$ cat src/rtl/dmem_arbiter.sv
// ============================================================================
//  Module      : dmem_arbiter
//  Description : Single-port data memory arbiter between the core memory
//                stage (port c, with AMO lock) and a DMA/debug master (port d).
//  Revision    : 1.0 - initial release
// ============================================================================
`default_nettype none

module dmem_arbiter #(
   parameter int DATA_WIDTH   = 32,
   parameter int ADDR_WIDTH   = 32,
   parameter int STARVE_LIMIT = 4,
   parameter int LOCK_TIMEOUT = 8,
   localparam int MASK_SIZE   = DATA_WIDTH / 8
) (
   input  logic                  clk,
   input  logic                  rst,
   input  logic                  c_req,
   input  logic                  c_we,
   input  logic                  c_lock,
   input  logic [ADDR_WIDTH-1:0] c_addr,
   input  logic [DATA_WIDTH-1:0] c_wdata,
   input  logic [MASK_SIZE-1:0]  c_mask,
   output logic                  c_gnt,
   output logic                  c_rvalid,
   output logic [DATA_WIDTH-1:0] c_rdata,
   input  logic                  d_req,
   input  logic                  d_we,
   input  logic [ADDR_WIDTH-1:0] d_addr,
   input  logic [DATA_WIDTH-1:0] d_wdata,
   input  logic [MASK_SIZE-1:0]  d_mask,
   output logic                  d_gnt,
   output logic                  d_rvalid,
   output logic [DATA_WIDTH-1:0] d_rdata,
   output logic                  m_en,
   output logic                  m_we,
   output logic [ADDR_WIDTH-1:0] m_addr,
   output logic [DATA_WIDTH-1:0] m_wdata,
   output logic [MASK_SIZE-1:0]  m_mask,
   input  logic [DATA_WIDTH-1:0] m_rdata,
   output logic                  lock_err
);

   localparam int WAIT_W = $clog2(STARVE_LIMIT + 1);
   localparam int LOCK_W = $clog2(LOCK_TIMEOUT + 1);
   localparam logic [WAIT_W-1:0] c_STARVE  = WAIT_W'(STARVE_LIMIT);
   localparam logic [LOCK_W-1:0] c_LOCK_TO = LOCK_W'(LOCK_TIMEOUT);

   localparam logic [0:0] S_IDLE   = 1'b0;
   localparam logic [0:0] S_LOCKED = 1'b1;

   logic [0:0]        r_state;
   logic [0:0]        w_state_nxt;
   logic [WAIT_W-1:0] r_d_wait_cnt;
   logic [LOCK_W-1:0] r_lock_cnt;
   logic [LOCK_W-1:0] w_lock_cnt_inc;
   logic              w_lock_timeout;
   logic              w_c_gnt;
   logic              w_d_gnt;
   logic              r_c_rvalid;
   logic              r_d_rvalid;
   logic              r_lock_err;

   // State register
   always_ff @(posedge clk) begin
      if (rst) r_state <= S_IDLE;
      else     r_state <= w_state_nxt;
   end

   // Next-state logic
   always_comb begin
      w_state_nxt    = r_state;
      w_lock_timeout = 1'b0;
      w_lock_cnt_inc = r_lock_cnt + 1'b1;
      case (r_state)
         S_IDLE: begin
            if (w_c_gnt && c_lock && !c_we) w_state_nxt = S_LOCKED;
         end
         S_LOCKED: begin
            if (w_c_gnt && c_we) begin
               w_state_nxt = S_IDLE;
            end else if (w_c_gnt && c_lock) begin
               w_state_nxt = S_LOCKED;
            end else if (w_lock_cnt_inc == c_LOCK_TO) begin
               w_state_nxt    = S_IDLE;
               w_lock_timeout = 1'b1;
            end
         end
         default: w_state_nxt = S_IDLE;
      endcase
   end

   // Grant logic; the core always wins a tie unless d has waited STARVE_LIMIT cycles
   always_comb begin
      w_c_gnt = 1'b0;
      w_d_gnt = 1'b0;
      if (!rst) begin
         case (r_state)
            S_IDLE: begin
               if (c_req && d_req) begin
                  if (r_d_wait_cnt == c_STARVE) w_d_gnt = 1'b1;
                  else                          w_c_gnt = 1'b1;
               end else begin
                  w_c_gnt = c_req;
                  w_d_gnt = d_req;
               end
            end
            S_LOCKED: w_c_gnt = c_req;
            default: ;
         endcase
      end
   end

   always_ff @(posedge clk) begin
      if (rst || !d_req || w_d_gnt)   r_d_wait_cnt <= '0;
      else if (r_d_wait_cnt != c_STARVE) r_d_wait_cnt <= r_d_wait_cnt + 1'b1;
   end

   // Locked reads restart the window; leaving LOCKED always clears it
   always_ff @(posedge clk) begin
      if (rst)
         r_lock_cnt <= '0;
      else if (r_state == S_LOCKED && w_state_nxt == S_LOCKED && !(w_c_gnt && c_lock))
         r_lock_cnt <= w_lock_cnt_inc;
      else
         r_lock_cnt <= '0;
   end

   always_ff @(posedge clk) begin
      if (rst) begin
         r_c_rvalid <= 1'b0;
         r_d_rvalid <= 1'b0;
         r_lock_err <= 1'b0;
      end else begin
         r_c_rvalid <= w_c_gnt && !c_we;
         r_d_rvalid <= w_d_gnt && !d_we;
         r_lock_err <= w_lock_timeout;
      end
   end

   // Gating with rst suppresses a read response already in flight when reset hits
   assign c_gnt    = w_c_gnt;
   assign d_gnt    = w_d_gnt;
   assign c_rvalid = r_c_rvalid && !rst;
   assign d_rvalid = r_d_rvalid && !rst;
   assign c_rdata  = c_rvalid ? m_rdata : '0;
   assign d_rdata  = d_rvalid ? m_rdata : '0;
   assign lock_err = r_lock_err && !rst;

   always_comb begin
      m_en    = w_c_gnt || w_d_gnt;
      m_we    = 1'b0;
      m_addr  = '0;
      m_wdata = '0;
      m_mask  = '0;
      if (w_c_gnt) begin
         m_we    = c_we;
         m_addr  = c_addr;
         m_wdata = c_wdata;
         m_mask  = c_mask;
      end else if (w_d_gnt) begin
         m_we    = d_we;
         m_addr  = d_addr;
         m_wdata = d_wdata;
         m_mask  = d_mask;
      end
   end

endmodule

`default_nettype wire

$ cat config.mk
export PLATFORM = ihp-sg13g2
export DESIGN_NAME = dmem_arbiter
export DESIGN_NICKNAME = d
export VERILOG_FILES = /design/src/rtl/dmem_arbiter.sv
export SDC_FILE = /design/constraint.sdc
export NUM_CORES = 1
export LEC_CHECK = 0
export BUFFER_PORTS_ARGS = -buffer_cell sg13g2_buf_4
export CAP_MARGIN = 20
export CORE_MARGIN = 24
export CORE_UTILIZATION = 39
export DETAILED_ROUTE_END_ITERATION = 8
export PLACE_DENSITY = 0.89
export SLEW_MARGIN = 20
export SYNTH_ARGS = -nofsm -noshare
export SYNTH_HDL_FRONTEND = slang
export SYNTH_SLANG_ARGS = --single-unit
$ cat constraint.sdc
create_clock -name clk -period 1.4 [get_ports clk]
set_input_delay 0.21 -clock clk [delete_from_list [all_inputs] [get_ports clk]]
set_output_delay 0.21 -clock clk [all_outputs]
set_load 0.02 [all_outputs]
==> key figures, run 1 <==
Placed design
  – DP HPWL: 22030 um
  – Input/output buffers: 313
  – Placer Congestion: 0.6748

Synth
  – Sequential share of the synthesized area: 13.79%
  – Seq cells post-synth: 11
  – Synthesized cell area: 3908 sq um
  – Synth Instances: 375
  – Syn_area_per_cell: 10.42 sq um
  – Top cells by area, synth: nand3_1 33%, a21oi_1 16%, and2_1 15%
  – Yosys warns: 1
  – Netlist cell types: 20
  – Count leader, synth: nand3_1
  – Post-synth top cells: 141 x nand3_1, 70 x a21oi_1, 65 x and2_1, 32 x buf_1, 11 x dfrbpq_1
  – Yosys top cell by area: nand3_1
  – Yosys top cell area share: 32.73%
  – Top_reg_cell synth: dfrbpq_1

Clock network
  – CTS buffer count: 3
  – Root Driver: buf_4
  – Clk sinks: 11
  – H-tree depth: 1
  – CTS Buffer Depth: 2

Die
  – Starting density of the core: 41.42%
  – Num rows: 25
  – # IOs: 314
  – Die width: 148.1 um
  – Die height: 148.1 um

Run status
  – Err: [ERROR DPL-0038] Utilization greater than 100%, impossible to legalize
  – Outcome: did not finish
  – Stop stage: 5_1_grt

Global route
  – Largest net degree at the start of global routing: 9

STA
  – Worst endpoint type: output port
  – GR repair worst EP: d_gnt
## what timing repair did
item	CTS
pin swaps	10
gates resized for setup	31
endpoints found under the setup margin	68
hold buffers	0
setup buffers	12
gates cloned	0
## through the flow
stage / hold slack, ps / worst slack (ps) / cell area [sq um] / setup TNS, ps / cells
4_1_cts: 175.6 / -17.80 / 8903 / -34.96 / 736
3_3_place_gp: 259.1 / 117.5 / 8600 / 0 / 720
3_5_place_dp: 261.9 / 21.66 / 8600 / 0 / 720
2_1_floorplan: 253.0 / 296.7 / 3981 / 0 / 385
## kinds of logic after synthesis
logic type	synth area share (%)
and+or+nand+nor	54.13
xor gates and xnor gates	1.114
DFF	13.79
buffers and inverters	13.00
AOI/OAI and AO/OA	17.78
other	0.1857
==> run 2, diff against run 1 <==
CORE_UTILIZATION = 25   (was 39)
PLACE_DENSITY = default   (was 0.89)
PLACE_DENSITY_LB_ADDON = 0.15   (was default)
==> key figures, run 2 <==
Synth
  – Synthesized cell area: 3908 sq um (unchanged)
  – Yosys top cell area share: 32.73% (unchanged)
  – Sequential share of the synthesized area: 13.79% (unchanged)
  – Count leader, synth: nand3_1 (unchanged)
  – Synth Instances: 375 (unchanged)
  – Post-synth top cells: 141 x nand3_1, 70 x a21oi_1, 65 x and2_1, 32 x buf_1, 11 x dfrbpq_1 (unchanged)
  – Seq cells post-synth: 11 (unchanged)
  – Top cells by area, synth: nand3_1 33%, a21oi_1 16%, and2_1 15% (unchanged)
  – Top_reg_cell synth: dfrbpq_1 (unchanged)
  – Netlist cell types: 20 (unchanged)
  – Yosys top cell by area: nand3_1 (unchanged)
  – Syn_area_per_cell: 10.42 sq um (unchanged)
  – Yosys warns: 1 (unchanged)

Die
  – Starting density of the core: 25.89% (was 41.42%)
  – Core region area: 15100 sq um
  – Die width: 173.0 um (was 148.1 um)
  – Die height: 173.0 um (was 148.1 um)
  – N_taps: 0
  – Num rows: 32 (was 25)
  – Die area: 29940 sq um
  – # IOs: 314 (unchanged)

Clock network
  – CTS buffer count: 3 (unchanged)
  – H-tree depth: 1 (unchanged)
  – CTS Buffer Depth: 2 (unchanged)
  – CTS tree: built
  – Clock-pin slew on the worst setup and hold paths: 40 ps
  – Clock latency on the worst-skew pair: 170 ps
  – Post-CTS Hold Buffers: 0 (unchanged)
  – Clk sinks: 11 (unchanged)
  – Root Driver: buf_4 (unchanged)

Global route
  – Grt total ovfl: 0
  – First-pass GRT wire length: 33020 um
  – Vias in the first global route: 4032
  – GRT Overall Usage: 9.806%
  – Largest net degree at the start of global routing: 9
  – Initial antenna violation count: 0

Layout
  – Area Overhead vs Synth: 145.7%
  – Biggest regs: r_lock_cnt: 4 flops, r_d_wait_cnt: 3 flops
  – Max reg flops: 4
  – Ant. Diodes: 0
  – Most frequent cells in the layout: 303 x buf_4, 141 x nand3_1, 65 x and2_1
  – Commonest non-fill, non-tap cell in the layout: buf_4
  – Fin nets: 915
  – Share of layout cells above drive strength 1: 51.83%
  – Design area: 9604 sq um
  – Largest Register: r_lock_cnt

Run status
  – Failing checks: negative setup slack
  – Outcome: finished, violations left (was did not finish)

STA
  – Max-fanout violation count: 0
  – Crit share post-route: 102.4%
  – Worst rel slew slack: 92.22%
  – Min cycle time layout: 1434 ps
  – Setup TNS: -71.58 ps
  – Worst Setup Slack, final: -33.58 ps
  – RSZ-0062 raised after global routing: true
  – Final Setup Violations: 4
  – Final hold vios: 0
  – Worst Hold Slack: 169.6 ps
  – Worst-Margin Slew: 195.1 ps
  – Max Slew Vio Count: 0
  – Max Fclk: 0.6976 GHz
  – Worst Skew: 0.6527 ps

Detailed routing
  – Final WL: 23530 um
  – Vias per inst: 5.311
  – Total number of vias: 3925
  – DRT Pass-1 Iters: 6
  – Post-route ant nets: 0
  – DRT iter0 DRCs: 214
  – Drt drc: 0
  – DR WL Metal3: 10840 um
  – Top Layer Used: Metal4
  – Metal4 routed WL: 245 um
  – Wl on Metal2: 12440 um
  – Routed length per instance: 31.83 um

Power and ir drop
  – P_sw: 434.2 uW
  – Net Sw Frac: 29.48%
  – LEAKAGE: 461.4 nW
  – Clock power frac: 10.4%
  – VDD IR max: 0.002601 V
  – Comb pwr share: 60.0%
  – Power Density: 153.4 nW/um^2
  – P_int: 1.038 mW
  – Reg power frac: 29.6%

Placed design
  – Placer Congestion: 0.6108 (was 0.6748)
  – DP HPWL: 20700 um (was 22030 um)
  – Post-DP Area: 8591 sq um (was 8600 sq um)
  – Input/output buffers: 313 (unchanged)

Hold path
  – Hold Path Class: input pin to flip-flop

Worst setup path
  – WS Path Type: flip-flop to primary output
  – CP arrival: 1220 ps
  – Crit. End Element: primary output
  – CP required: 1190 ps
  – Worst setup SP type: flip-flop
  – CP max FO: 8

Run
  – Max-cap violations: 0
[run 2: repair_timing]
action | 4_1_cts | 5_1_grt
setup endpoints to repair | 68 | 70
gates cloned | 0 | 0
pin swaps | 22 | 105
gates resized for setup | 51 | 69
setup buffers | 8 | 1
[run 2: power by group through the flow]
stage / logic, mW / registers, mW / clock network, mW
4_1_cts: 0.800 / 0.436 / 0.156
2_1_floorplan: 0.267 / 0.439 / 0
3_5_place_dp: 0.765 / 0.440 / 0
6_report: 0.884 / 0.436 / 0.153
3_3_place_gp: 0.754 / 0.440 / 0
5_1_grt: 0.939 / 0.436 / 0.168
[run 2: layout make-up]
| type | count | area [sq um] |
|---|---|---|
| Clock buffer | 3 | 43.55 |
| Clock inverter | 1 | 5.443 |
| Fill cell | 804 | 5492 |
| Multi-Input combinational cell | 314 | 2968 |
| Sequential cell | 11 | 546.1 |
| Tie cell | 11 | 79.83 |
| Timing Repair Buffer | 399 | 5960 |
[run 2: path summary, 6_finish.rpt]
check	start	endpoint	slack, ps	depth (start not counted)
worst max-delay path	r_d_wait_cnt[1]	m_wdata[4]	-30	8
worst min-delay path	d_we	r_d_rvalid	170	2
worst max register to register	r_d_wait_cnt[2]	r_state	360	6
worst min register to register	r_lock_cnt[3]	r_lock_err	280	1
[run 2: logic make-up (layout without fill, tap and decap cells)]
family                    after synthesis  after routing  share of synthesized area [%]
AOI/OAI and AO/OA                      76             76                          17.78
and+or+nand+nor                       235            235                          54.13
DFF                                    11             11                          13.79
other                                   1             11                         0.1857
buffers and inverters                  49            403                          13.00
xor gates and xnor gates                3              3                          1.114
[run 2: critical path: stages (launching register included)]
cell	delay [ps]
dfrbpq_2	200
nand2b_1	90
o21ai_1	120
buf_2	130
buf_16	90
buf_16	70
nand3_1	110
a21oi_2	130
buf_8	100
[run 2: per-layer routing]
metal   track usage [%]  vias up
Metal1                -     2037
Metal2            23.69     1822
Metal3            16.29       66
Metal4                0        0
Metal5                0        -
[run 2: stage by stage]
step                      instances  setup WS, ps  power (mW)  utilization, %
after floorplan                 385         296.7      0.7060               -
after global placement          725         1.035       1.194           56.86
after detailed placement        726        -72.48       1.205           56.91
after CTS                       738        -26.23       1.392           59.35
after global routing            739        -123.1       1.543           63.62
final                           739        -33.58       1.473           63.62
Power figures use the tool's default switching activity.
